**src/rtl/exmem_pkg.sv**
```systemverilog
// Shared types and constants for the EX/MEM elastic pipeline.
package exmem_pkg;

    // MEM/WB control carried alongside each entry
    typedef struct packed {
        logic       mem_read_write;
        logic [1:0] pc_src;
        logic       wb_mem_or_alu;
        logic       wb_reg_write_signal;
    } mem_ctrl_t;

    localparam logic [1:0] PC_SRC_SEQ  = 2'b00;

    // An empty slot carries this so it acts as a harmless bubble downstream
    localparam mem_ctrl_t  CTRL_BUBBLE = '{
        mem_read_write:      1'b0,
        pc_src:              PC_SRC_SEQ,
        wb_mem_or_alu:       1'b0,
        wb_reg_write_signal: 1'b0
    };

endpackage

```
**src/rtl/exmem_slot.sv**
```systemverilog
// One EX/MEM slot: valid bit, data fields and control.
// Control is forced to the bubble value whenever the slot becomes empty.
module exmem_slot
    import exmem_pkg::*;
#(
    parameter int PC_W    = 12,
    parameter int DATA_W  = 8,
    parameter int RADDR_W = 3
) (
    input  logic               clk,
    input  logic               rst,
    input  logic               i_load,
    input  logic               i_clear,
    input  logic               i_up_valid,
    input  logic [PC_W-1:0]    i_up_pc,
    input  logic [DATA_W-1:0]  i_up_alu,
    input  logic [DATA_W-1:0]  i_up_data2,
    input  logic [RADDR_W-1:0] i_up_rd,
    input  mem_ctrl_t          i_up_ctrl,
    output logic               o_valid,
    output logic [PC_W-1:0]    o_pc,
    output logic [DATA_W-1:0]  o_alu,
    output logic [DATA_W-1:0]  o_data2,
    output logic [RADDR_W-1:0] o_rd,
    output mem_ctrl_t          o_ctrl
);

    logic               r_valid;
    logic [PC_W-1:0]    r_pc;
    logic [DATA_W-1:0]  r_alu;
    logic [DATA_W-1:0]  r_data2;
    logic [RADDR_W-1:0] r_rd;
    mem_ctrl_t          r_ctrl;

    // Reset wipes everything; clear (flush) kills valid/control but keeps data
    always_ff @(posedge clk) begin
        if (rst) begin
            r_valid <= 1'b0;
            r_pc    <= '0;
            r_alu   <= '0;
            r_data2 <= '0;
            r_rd    <= '0;
            r_ctrl  <= CTRL_BUBBLE;
        end else if (i_clear) begin
            r_valid <= 1'b0;
            r_ctrl  <= CTRL_BUBBLE;
        end else if (i_load) begin
            r_valid <= i_up_valid;
            r_pc    <= i_up_pc;
            r_alu   <= i_up_alu;
            r_data2 <= i_up_data2;
            r_rd    <= i_up_rd;
            r_ctrl  <= i_up_valid ? i_up_ctrl : CTRL_BUBBLE;
        end
    end

    assign o_valid = r_valid;
    assign o_pc    = r_pc;
    assign o_alu   = r_alu;
    assign o_data2 = r_data2;
    assign o_rd    = r_rd;
    assign o_ctrl  = r_ctrl;

endmodule

```
**src/rtl/exmem_pipe.sv**
```systemverilog
// EX/MEM elastic pipeline: DEPTH slots with stall, bubble collapse, flush,
// registered occupancy and combinational upstream ready.
// Optional macro EXMEM_PIPE_STATS_EN adds saturating stall/bubble counters.
module exmem_pipe
    import exmem_pkg::*;
#(
    parameter int PC_W    = 12,
    parameter int DATA_W  = 8,
    parameter int RADDR_W = 3,
    parameter int DEPTH   = 2
) (
    input  logic                       clk,
    input  logic                       rst,
    input  logic                       stall,
    input  logic                       flush,
    input  logic                       in_valid,
    output logic                       in_ready,
    input  logic [PC_W-1:0]            in_new_branch_pc,
    input  logic [DATA_W-1:0]          in_alu_result,
    input  logic [DATA_W-1:0]          in_data_2,
    input  logic [RADDR_W-1:0]         in_reg_write,
    input  logic                       in_MEM_mem_read_write,
    input  logic [1:0]                 in_MEM_pc_src,
    input  logic                       in_WB_mem_or_alu,
    input  logic                       in_WB_reg_write_signal,
    output logic                       out_valid,
    output logic [PC_W-1:0]            out_new_branch_pc,
    output logic [DATA_W-1:0]          out_alu_result,
    output logic [DATA_W-1:0]          out_data_2,
    output logic [RADDR_W-1:0]         out_reg_write,
    output logic                       out_MEM_mem_read_write,
    output logic [1:0]                 out_MEM_pc_src,
    output logic                       out_WB_mem_or_alu,
    output logic                       out_WB_reg_write_signal,
    output logic [$clog2(DEPTH+1)-1:0] occupancy
`ifdef EXMEM_PIPE_STATS_EN
    ,
    output logic [15:0]                stat_stall_cnt,
    output logic [15:0]                stat_bubble_cnt
`endif
);

    localparam int OCC_W = $clog2(DEPTH+1);

    logic [DEPTH-1:0]              w_vld, w_up_vld, w_rdy, w_nvld;
    logic [DEPTH-1:0][PC_W-1:0]    w_pc, w_up_pc;
    logic [DEPTH-1:0][DATA_W-1:0]  w_alu, w_up_alu, w_d2, w_up_d2;
    logic [DEPTH-1:0][RADDR_W-1:0] w_rd, w_up_rd;
    mem_ctrl_t [DEPTH-1:0]         w_ctrl, w_up_ctrl;
    mem_ctrl_t                     w_in_ctrl;
    logic [OCC_W-1:0]              w_occ_nxt;
    logic [OCC_W-1:0]              r_occ;

    assign w_in_ctrl = '{
        mem_read_write:      in_MEM_mem_read_write,
        pc_src:              in_MEM_pc_src,
        wb_mem_or_alu:       in_WB_mem_or_alu,
        wb_reg_write_signal: in_WB_reg_write_signal
    };

    // Ready ripples back from the output slot: a slot can take new data if it
    // is empty or its successor is moving, which lets bubbles collapse
    always_comb begin
        w_rdy = '0;
        w_rdy[DEPTH-1] = !stall || !w_vld[DEPTH-1];
        for (int k = DEPTH-2; k >= 0; k--)
            w_rdy[k] = !w_vld[k] || w_rdy[k+1];
    end

    assign in_ready = w_rdy[0];

    for (genvar k = 0; k < DEPTH; k++) begin : g_slot
        if (k == 0) begin : g_head
            assign w_up_vld[k]  = in_valid;
            assign w_up_pc[k]   = in_new_branch_pc;
            assign w_up_alu[k]  = in_alu_result;
            assign w_up_d2[k]   = in_data_2;
            assign w_up_rd[k]   = in_reg_write;
            assign w_up_ctrl[k] = w_in_ctrl;
        end else begin : g_link
            assign w_up_vld[k]  = w_vld[k-1];
            assign w_up_pc[k]   = w_pc[k-1];
            assign w_up_alu[k]  = w_alu[k-1];
            assign w_up_d2[k]   = w_d2[k-1];
            assign w_up_rd[k]   = w_rd[k-1];
            assign w_up_ctrl[k] = w_ctrl[k-1];
        end

        exmem_slot #(.PC_W(PC_W), .DATA_W(DATA_W), .RADDR_W(RADDR_W)) u_slot (
            .clk        (clk),
            .rst        (rst),
            .i_load     (w_rdy[k]),
            .i_clear    (flush),
            .i_up_valid (w_up_vld[k]),
            .i_up_pc    (w_up_pc[k]),
            .i_up_alu   (w_up_alu[k]),
            .i_up_data2 (w_up_d2[k]),
            .i_up_rd    (w_up_rd[k]),
            .i_up_ctrl  (w_up_ctrl[k]),
            .o_valid    (w_vld[k]),
            .o_pc       (w_pc[k]),
            .o_alu      (w_alu[k]),
            .o_data2    (w_d2[k]),
            .o_rd       (w_rd[k]),
            .o_ctrl     (w_ctrl[k])
        );
    end

    // Next-state valid bits summed so occupancy can be registered alongside the slots
    always_comb begin
        w_nvld    = '0;
        w_occ_nxt = '0;
        for (int k = 0; k < DEPTH; k++) begin
            w_nvld[k] = !flush && (w_rdy[k] ? w_up_vld[k] : w_vld[k]);
            w_occ_nxt = w_occ_nxt + OCC_W'(w_nvld[k]);
        end
    end

    // Occupancy register tracks the slot valid bits edge for edge
    always_ff @(posedge clk) begin
        if (rst) r_occ <= '0;
        else     r_occ <= w_occ_nxt;
    end

    assign occupancy               = r_occ;
    assign out_valid               = w_vld[DEPTH-1];
    assign out_new_branch_pc       = w_pc[DEPTH-1];
    assign out_alu_result          = w_alu[DEPTH-1];
    assign out_data_2              = w_d2[DEPTH-1];
    assign out_reg_write           = w_rd[DEPTH-1];
    assign out_MEM_mem_read_write  = w_ctrl[DEPTH-1].mem_read_write;
    assign out_MEM_pc_src          = w_ctrl[DEPTH-1].pc_src;
    assign out_WB_mem_or_alu       = w_ctrl[DEPTH-1].wb_mem_or_alu;
    assign out_WB_reg_write_signal = w_ctrl[DEPTH-1].wb_reg_write_signal;

`ifdef EXMEM_PIPE_STATS_EN
    logic [15:0] r_stall_cnt, r_bubble_cnt;

    // Saturating counters; only reset clears them, flush does not
    always_ff @(posedge clk) begin
        if (rst) begin
            r_stall_cnt  <= '0;
            r_bubble_cnt <= '0;
        end else begin
            if (stall && w_vld[DEPTH-1] && r_stall_cnt != 16'hFFFF)
                r_stall_cnt <= r_stall_cnt + 16'd1;
            if (!w_vld[DEPTH-1] && r_bubble_cnt != 16'hFFFF)
                r_bubble_cnt <= r_bubble_cnt + 16'd1;
        end
    end

    assign stat_stall_cnt  = r_stall_cnt;
    assign stat_bubble_cnt = r_bubble_cnt;
`endif

endmodule

```
**config.mk**
```make
export PLATFORM = asap7
export DESIGN_NAME = exmem_pipe
export DESIGN_NICKNAME = d
export VERILOG_FILES = /design/src/rtl/exmem_pkg.sv /design/src/rtl/exmem_slot.sv /design/src/rtl/exmem_pipe.sv
export SDC_FILE = /design/constraint.sdc
export NUM_CORES = 1
export LEC_CHECK = 0
export ABC_AREA = 1
export BUFFER_PORTS_ARGS = -buffer_cell BUFx2_ASAP7_75t_R
export CAP_MARGIN = 10
export CORE_UTILIZATION = 35
export CORNER = BC
export DETAILED_ROUTE_END_ITERATION = 6
export PLACE_DENSITY = 0.63
export SLEW_MARGIN = 20
export SYNTH_ARGS = -nofsm -noshare
export SYNTH_HDL_FRONTEND = slang
export SYNTH_SLANG_ARGS = --single-unit
```
**constraint.sdc**
```tcl
# times in ps, capacitances in fF
create_clock -name clk -period 200 [get_ports clk]
set_input_delay 40 -clock clk [delete_from_list [all_inputs] [get_ports clk]]
set_output_delay 40 -clock clk [all_outputs]
set_load 3 [all_outputs]
```
---- Word-level counts from Yosys, hierarchy flattened ----
Cells that the tools add are included.
word-level totals
  register bits after elaboration ......... 76
  bits of input ports ..................... 41
  output and inout port bits .............. 40
  logic and storage cells ................. 36
cells by class
  $add $sub $neg .......................... 1
  multiplexer cells ....................... 4
  bitwise logic cells ..................... 1
  reduce and logical (&&, ||, !) cells .... 11
operator list
  operator              count
  2-to-1 mux 5 bit      2
  zero test 1 bit       4
  AND reduction 2 bit   2
  adder 1 x 1 -> 2 bit  1
  logical AND 1 bit     2
  logical OR 1 bit      2
  2-to-1 mux 1 bit      2
  OR reduction 2 bit    1
  NOT 1 bit             1

---- Depth between registers and ports, before layout ----
Gate-level depths: netlist of run 1.
  depth in word-level cells ............... 6
  gate-level depth with buffers ........... 7
  gate-level depth less buffers ........... 6

---- By module ----
From an unflattened synthesis of run 1, not the netlist that was laid out.
second synthesis, totals
  cells, all modules ...................... 434
  area, all modules ....................... 60.434 um^2
modules (own cells, without submodules)
  module      times used  cells an instance  area an instance (um^2)  seq. area each (um^2)
  exmem_slot  2           208                29.233                   10.789
  exmem_pipe  1           18                 1.968                    0.583

---- Worst setup path after synthesis of run 1 ----
No wires, ideal clock.
  path kind ............................... register to register
  start ................................... register g_slot[1].u_slot.r_valid
  end ..................................... register g_slot[1].u_slot.r_alu[6]
  library setup time ...................... 14.4 ps
  arrival time ............................ 153.5 ps
  data required time ...................... 185.6 ps
  setup slack ............................. 32.1 ps
  cell stages (with the launch flop) ...... 8
  buffers on the path ..................... 1
  clock period less this slack ............ 167.9 ps
  cells stage by stage .................... DFFHQNx1 > INVx3 > NAND2x2 > NAND2x2 > INVx3 > BUFx6f > NAND2x1 > AOI21x1
on the way
  longest elaborated chain between the ends .. 3
RTL lines
  element                               RTL line          RTL
  start: declaration                    exmem_slot.sv:28  logic r_valid;
  start signal: assignment              exmem_slot.sv:48  r_valid <= i_up_valid;
  zero test 1 bit                       exmem_pipe.sv:65  w_rdy[DEPTH-1] = !stall || !w_vld[DEPTH-1];
  logical OR 1 bit                      exmem_pipe.sv:65
  AND reduction 2 bit (no source line)  --
  end signal: assignment                exmem_slot.sv:50  r_alu <= i_up_alu;
  end: declaration                      exmem_slot.sv:30  logic [DATA_W-1:0] r_alu;
Every way passes these cells.
A chain may end at the register's enable or synchronous reset.

---- Worst setup path after layout of run 1 ----
  start ................................... register g_slot[1].u_slot.r_valid
  end ..................................... output port in_ready
on the way
  longest elaborated chain between the ends .. 3
RTL lines
  element           RTL line          RTL
  zero test 1 bit   exmem_pipe.sv:65
  logical OR 1 bit  exmem_pipe.sv:65
  logical OR 1 bit  exmem_pipe.sv:67  w_rdy[k] = !w_vld[k] || w_rdy[k+1];
  end: declaration  exmem_pipe.sv:17  output logic in_ready,
Every way passes these cells.

==> out/metrics.yaml, run 1 <==
route:
  dr.pass1.iters: 3
  vias: 3297
  antenna_violating_nets_post_route: 0
  drcViolationCount: 0
  routed_wirelength_um: 915
  dr.first_iter.drc_count: 42
  via_per_inst: 5.64
  wire_per_inst_um: 1.56
timing:
  setup-tns-final_ps: 0
  rsz_0062_raised_after_global_routing: "no"
  worst-slew-pin-transition_ps: 142
  setup-violations-final: 0
  timing.final.max_slew_violations: 0
  fin_crit_ps: 189
  timing.slew.headroom_pct: 55.7
  max_freq_mhz: 5280
  setup_slack_ps: 10.6
  final_period_utilization_pct: 94.7
  final.setup_skew_ps: 3.03
  timing.hold.ws_ps: 6.60
  timing.final.hold_violations: 0
clocking:
  clock_tree.buffer_depth: 2
  cts-buffers-inserted: 9
  cts.htree.levels: 3
  ctsRootBufferMaster: "BUFx4_ASAP7_75t_R"
  clkTransAtPathRegs_ps: 19
  numClockSinks: 76
  clk_latency_ps: 47
  holdBufCountCts: 0
  tritoncts: "done"
setup_path:
  crit_arrival_ps: 149
  critical_path_required_ps: 160
  timing.critical_path.from_type: "flop"
  critical_path_fanout_max: 7
  critical_path_class: "flop to output pin"
  critPathCaptureType: "output pin"
placement:
  post-place-ws_ps: 6.52
  routabilityCongestion: 0.520
  placed_cell_area_um2: 59.1
  dp_cells: 565
  dp_hpwl_um: 655
  port-buffer-count: 80
finish:
  filler_cell_count: 785
  final_layout_size_suffix_gt1_share_pct: 25.8
  syn2layout_area_growth_pct: 19.9
  antennaDiodeCount: 0
  fin_area_um2: 62.3
  instances_no_fill: 585
  finish.utilization_pct: 43.2
  most-common-layout-cells: "NAND2x1_ASAP7_75t_R, BUFx2_ASAP7_75t_R, INVx1_ASAP7_75t_R, DFFHQNx1_ASAP7_75t_R, AOI21x1_ASAP7_75t_R"
  num-nets-final: 533
  mostFrequentLayoutCell: "NAND2x1_ASAP7_75t_R"
yosys:
  syn-cell-area_um2: 51.9
  ys_ff_latch: 76
  synthesis.instances: 414
  avgSynthCellArea_um2: 0.125
  synth_fp_nets: 455
  synth.lib_cells_used.distinct: 19
  synth-seq-area-share_pct: 42.7
  yosys_warnings: 1
die:
  design.portCount: 81
  die_y_um: 14.2
  design.die.area_um2: 201
  initial_core_util_pct: 36.0
  fp-row-count: 44
  fp.coreArea_um2: 144
  chipWidth_um: 14.2
pwr:
  pwr_density_cell_nw_per_um2: 21500
  peakVddDrop_mv: 7.87
  static-leakage-power_nw: 37.4
  finalPower_mw: 1.34
global_route:
  grt_overflow_total: 0
  grt_pass1_wl_mm: 1.55
  number_of_global_route_vias_before_repair: 3478
  grt_max_degree: 64
  groute.usage.overall_pct: 6.15
run:
  max-cap-violations: 0
worst_hold_path:
  hold_class: "primary input to flop"
run_status:
  result_of_the_run: "finished clean"
flip-flops by register name, summed over array words and instances (netlist names):
signal / flops
g_slot.u_slot.o_pc: 24
g_slot.u_slot.o_alu: 16
g_slot.u_slot.o_data2: 16
g_slot.u_slot.o_ctrl: 10
g_slot.u_slot.o_rd: 6
g_slot.u_slot.o_valid: 2
occupancy: 2
routing by layer:
metal  part of all wire (%)  wire [um]  GRT usage, %
M2                       38        352          12.6
M3                       47        430          12.1
M4                      8.0         73          2.18
M5                      6.4         59          3.19
M6                        0          0             0
M7                        0          0             0
report_power, final:
group	internal [mW]	switching, mW
Sequential	0.596	0.00658
Clock	0.357	0.213
Combinational	0.0589	0.108
Yosys cell counts:
library cell	instances	share of area (%)
AND2x2_ASAP7_75t_R	6	1.0
AO21x1_ASAP7_75t_R	7	1.2
INVx2_ASAP7_75t_R	2	0.22
NOR3x2_ASAP7_75t_R	1	0.56
BUFx6f_ASAP7_75t_R	3	0.84
OR4x1_ASAP7_75t_R	1	0.20
OAI21x1_ASAP7_75t_R	33	7.4
OA21x2_ASAP7_75t_R	1	0.20
INVx3_ASAP7_75t_R	2	0.28
NOR2x2_ASAP7_75t_R	1	0.28
NAND2x1_ASAP7_75t_R	102	17
NAND2x2_ASAP7_75t_R	3	0.84
BUFx2_ASAP7_75t_R	13	1.8
BUFx3_ASAP7_75t_R	9	1.5
NOR2x1_ASAP7_75t_R	5	0.84
INVx1_ASAP7_75t_R	74	6.2
AOI21x1_ASAP7_75t_R	73	16
OR2x2_ASAP7_75t_R	2	0.34
DFFHQNx1_ASAP7_75t_R	76	43
final timing paths:
check	end	startpoint	slack (ps)	cells after the start
worst max-delay path	in_ready	g_slot[1].u_slot.o_valid	11	3
worst min-delay path	g_slot[0].u_slot.o_data2[0]	in_data_2[0]	7	3
worst max register to register	g_slot[1].u_slot.o_pc[7]	g_slot[1].u_slot.o_valid	11	7
worst min register to register	g_slot[1].u_slot.o_ctrl[2]	g_slot[1].u_slot.o_ctrl[2]	37	1
what timing repair did:
action / in CTS / in global routing
resized for setup: 2 / 2
endpoints found under the hold margin: 0 / 0
endpoints found under the setup margin: 1 / 31
setup buffers: 2 / 2
pin swaps: 0 / 1
cells by family after synthesis:
| family | share of synthesized area [%] |
|---|---|
| simple gates | 21.2 |
| compound gates | 25.2 |
| buf+inv | 10.9 |
| flops | 42.7 |
worst max-delay path: stages (launching register included):
cell,delay (ps)
DFFHQNx2_ASAP7_75t_R,49
NOR2x2_ASAP7_75t_R,19
NAND2x2_ASAP7_75t_R,15
BUFx2_ASAP7_75t_R,19
area by class of cell:
| type | count | area (um2) | area share (%) |
|---|---|---|---|
| Clock inverter | 2 | 0.146 | 0.234 |
| Tap cell | 88 | 2.57 | 4.12 |
| Inverter | 78 | 3.53 | 5.66 |
| Clock buffer | 14 | 2.58 | 4.14 |
| Timing Repair Buffer | 92 | 7.17 | 11.5 |
| Multi-Input combinational cell | 235 | 24.1 | 38.7 |
| Sequential cell | 76 | 22.2 | 35.6 |
Note: power is estimated with default switching activity, not from simulation.
==> run 2, diff against run 1 <==
CORE_MARGIN = 1.2   (was not set)
==> out/metrics.yaml, run 2 (synthesized netlist as in run 1, its figures left out) <==
route:
  routed_wirelength_um: 934  # was 915 um
  antenna_violating_nets_post_route: 0  # unchanged
  via_per_inst: 5.68  # was 5.64
  vias: 3319  # was 3,297
  drcViolationCount: 0  # unchanged
  dr.first_iter.drc_count: 52  # was 42
  dr.pass1.iters: 2  # was 3
  wire_per_inst_um: 1.60  # was 1.56 um
setup_path:
  timing.critical_path.from_type: "flop"  # unchanged
  setup.worst_path.end: "in_ready"  # unchanged
  r2r-end: "g_slot[1].u_slot.o_pc[9]"  # was g_slot[1].u_slot.o_pc[7]
  critPathCaptureType: "output pin"  # unchanged
  startpoint: "g_slot[1].u_slot.o_valid"  # unchanged
  crit_arrival_ps: 150  # was 149 ps
  critical_path_fanout_max: 5  # was 7
  critical_path_required_ps: 160  # about the same
  critical_path_class: "flop to output pin"  # unchanged
  regToRegSetupSlack_ps: 22  # was 11 ps
  rr_worst_depth: 6  # was 7
  crit-reg2reg-launch: "g_slot[1].u_slot.o_valid"  # unchanged
finish:
  number_of_flip_flops_in_the_largest_register: 24  # unchanged
  most-common-layout-cells: "NAND2x1_ASAP7_75t_R, BUFx2_ASAP7_75t_R, INVx1_ASAP7_75t_R, DFFHQNx1_ASAP7_75t_R, AOI21x1_ASAP7_75t_R"  # unchanged
  finish.utilization_pct: 42.5  # was 43.2%
  filler_cell_count: 800  # was 785
  mostFrequentLayoutCell: "NAND2x1_ASAP7_75t_R"  # unchanged
  num-nets-final: 534  # was 533
  antennaDiodeCount: 0  # unchanged
  instances_no_fill: 584  # was 585
  syn2layout_area_growth_pct: 17.7  # was 19.9%
  final_layout_size_suffix_gt1_share_pct: 25.6  # was 25.8%
pwr:
  static-leakage-power_nw: 35.8  # was 37.4 nW
  netSwitchingPower_uw: 303  # was 328 uW
  peakVddDrop_mv: 4.52  # was 7.87 mV
  internal_power_uw: 846  # was 1.01 mW
  seqPwrFrac_pct: 52.6  # was 45.0%
  switching_share_pct: 26.4  # was 24.5%
  fraction_of_power_consumed_by_the_clock_network_pct: 32.9  # was 42.5%
  pwr_density_cell_nw_per_um2: 18800  # was 21,500 nW/um2
  combinationalPowerShare_pct: 14.5  # was 12.5%
global_route:
  grt_pass1_wl_mm: 1.51  # was 1.55 mm
  groute.usage.overall_pct: 5.63  # was 6.15%
  grt_overflow_total: 0  # unchanged
  number_of_global_route_vias_before_repair: 3350  # was 3,478
  grt_max_degree: 33  # was 64
timing:
  timing.slew.headroom_pct: 67.2  # was 55.7%
  max_freq_mhz: 5280  # about the same
  timing.hold.ws_ps: 7.63  # was 6.60 ps
  final.setup_skew_ps: 2.35  # was 3.03 ps
  timing.final.max_slew_violations: 0  # unchanged
  rsz_0062_raised_after_global_routing: "no"  # unchanged
  setup-tns-final_ps: 0  # unchanged
  fin_crit_ps: 189  # about the same
  final_period_utilization_pct: 94.7  # about the same
  worst-slew-pin-transition_ps: 105  # was 142 ps
  setup-violations-final: 0  # unchanged
  timing.final.hold_violations: 0  # unchanged
  setup_slack_ps: 10.5  # was 10.6 ps
clocking:
  tritoncts: "done"  # unchanged
  holdBufCountCts: 0  # unchanged
  clk_latency_ps: 46  # was 47 ps
  cts-buffers-inserted: 9  # unchanged
  numClockSinks: 76  # unchanged
  ctsRootBufferMaster: "BUFx4_ASAP7_75t_R"  # unchanged
  clock_tree.buffer_depth: 2  # unchanged
  cts.htree.levels: 3  # unchanged
  clkTransAtPathRegs_ps: 17  # was 19 ps
die:
  die_y_um: 14.6  # was 14.2 um
  initial_core_util_pct: 36.2  # was 36.0%
  design.die.area_um2: 213  # was 201 um2
  design.portCount: 81  # unchanged
  fp-row-count: 44  # unchanged
  chipWidth_um: 14.6  # was 14.2 um
  fp.coreArea_um2: 144  # about the same
worst_hold_path:
  hold_class: "primary input to flop"  # unchanged
  worstHoldPathCells: 3  # unchanged
run_status:
  result_of_the_run: "finished clean"  # unchanged
placement:
  dp_hpwl_um: 708  # was 655 um
  port-buffer-count: 80  # unchanged
  post-place-ws_ps: 25.0  # was 6.52 ps
  dp_cells: 568  # was 565
  routabilityCongestion: 0.530  # was 0.520
run:
  max-cap-violations: 0  # unchanged
==> run 2: cell types whose count changed in the layout (fill, tap and decap cells not counted), sizes merged <==
cell,previous run,this run
INV,80,79
==> run 2: metal layers <==
metal / vias to the layer above / GRT usage, % / wire length [um]
M1: 1414 / - / -
M2: 1720 / 10.9 / 352
M3: 126 / 11.5 / 458
M4: 59 / 2.33 / 68
M5: 0 / 2.78 / 54
M6: 0 / 0 / 0
M7: - / 0 / 0
==> run 2: final cells by class <==
class	instances	area (um2)	area share [%]
Timing Repair Buffer	93	7.14	11.7
Sequential cell	76	22.2	36.3
Multi-Input combinational cell	235	24.1	39.5
Tap cell	88	2.57	4.20
Clock inverter	1	0.0729	0.119
Inverter	78	3.50	5.73
Clock buffer	13	1.53	2.50
==> run 2: how the worst min path moves through the flow <==
stage | start | end | slack [ps]
final | in_data_2[0] | g_slot[0].u_slot.o_data2[0] | 8
after global routing | in_new_branch_pc[11] | g_slot[0].u_slot.o_pc[11] | 4
after CTS | in_new_branch_pc[11] | g_slot[0].u_slot.o_pc[11] | 7
after detailed placement | g_slot[1].u_slot.o_ctrl[2] | g_slot[1].u_slot.o_ctrl[2] | 36
after global placement | g_slot[1].u_slot.o_ctrl[2] | g_slot[1].u_slot.o_ctrl[2] | 37
after floorplan | g_slot[1].u_slot.o_ctrl[2] | g_slot[1].u_slot.o_ctrl[2] | 35
==> run 2: power groups by stage <==
stage	combinational, mW	clock [mW]	sequential [mW]
global route	0.176	0.402	0.604
CTS	0.169	0.385	0.604
global placement	0.166	0	0.625
floorplan	0.131	0	0.624
detailed placement	0.168	0	0.625
finish	0.167	0.378	0.604
==> run 2: critical path: stages, from the launching register on <==
cell and delay (ps):
DFFHQNx2_ASAP7_75t_R 52, NOR2x2_ASAP7_75t_R 13, NAND2x2_ASAP7_75t_R 16, BUFx2_ASAP7_75t_R 21
==> run 2: metrics by stage <==
stage | instance area, um2 | total power, mW
after floorplan | 51.9 | 0.755
after global placement | 59.3 | 0.791
after detailed placement | 59.3 | 0.793
after CTS | 61.1 | 1.16
after global routing | 61.1 | 1.18
final | 61.1 | 1.15
==> run 2: repair_timing <==
item                                    in CTS  in global routing
gates resized for setup                      2                  0
endpoints found under the setup margin       1                  0
setup buffers                                2                  0
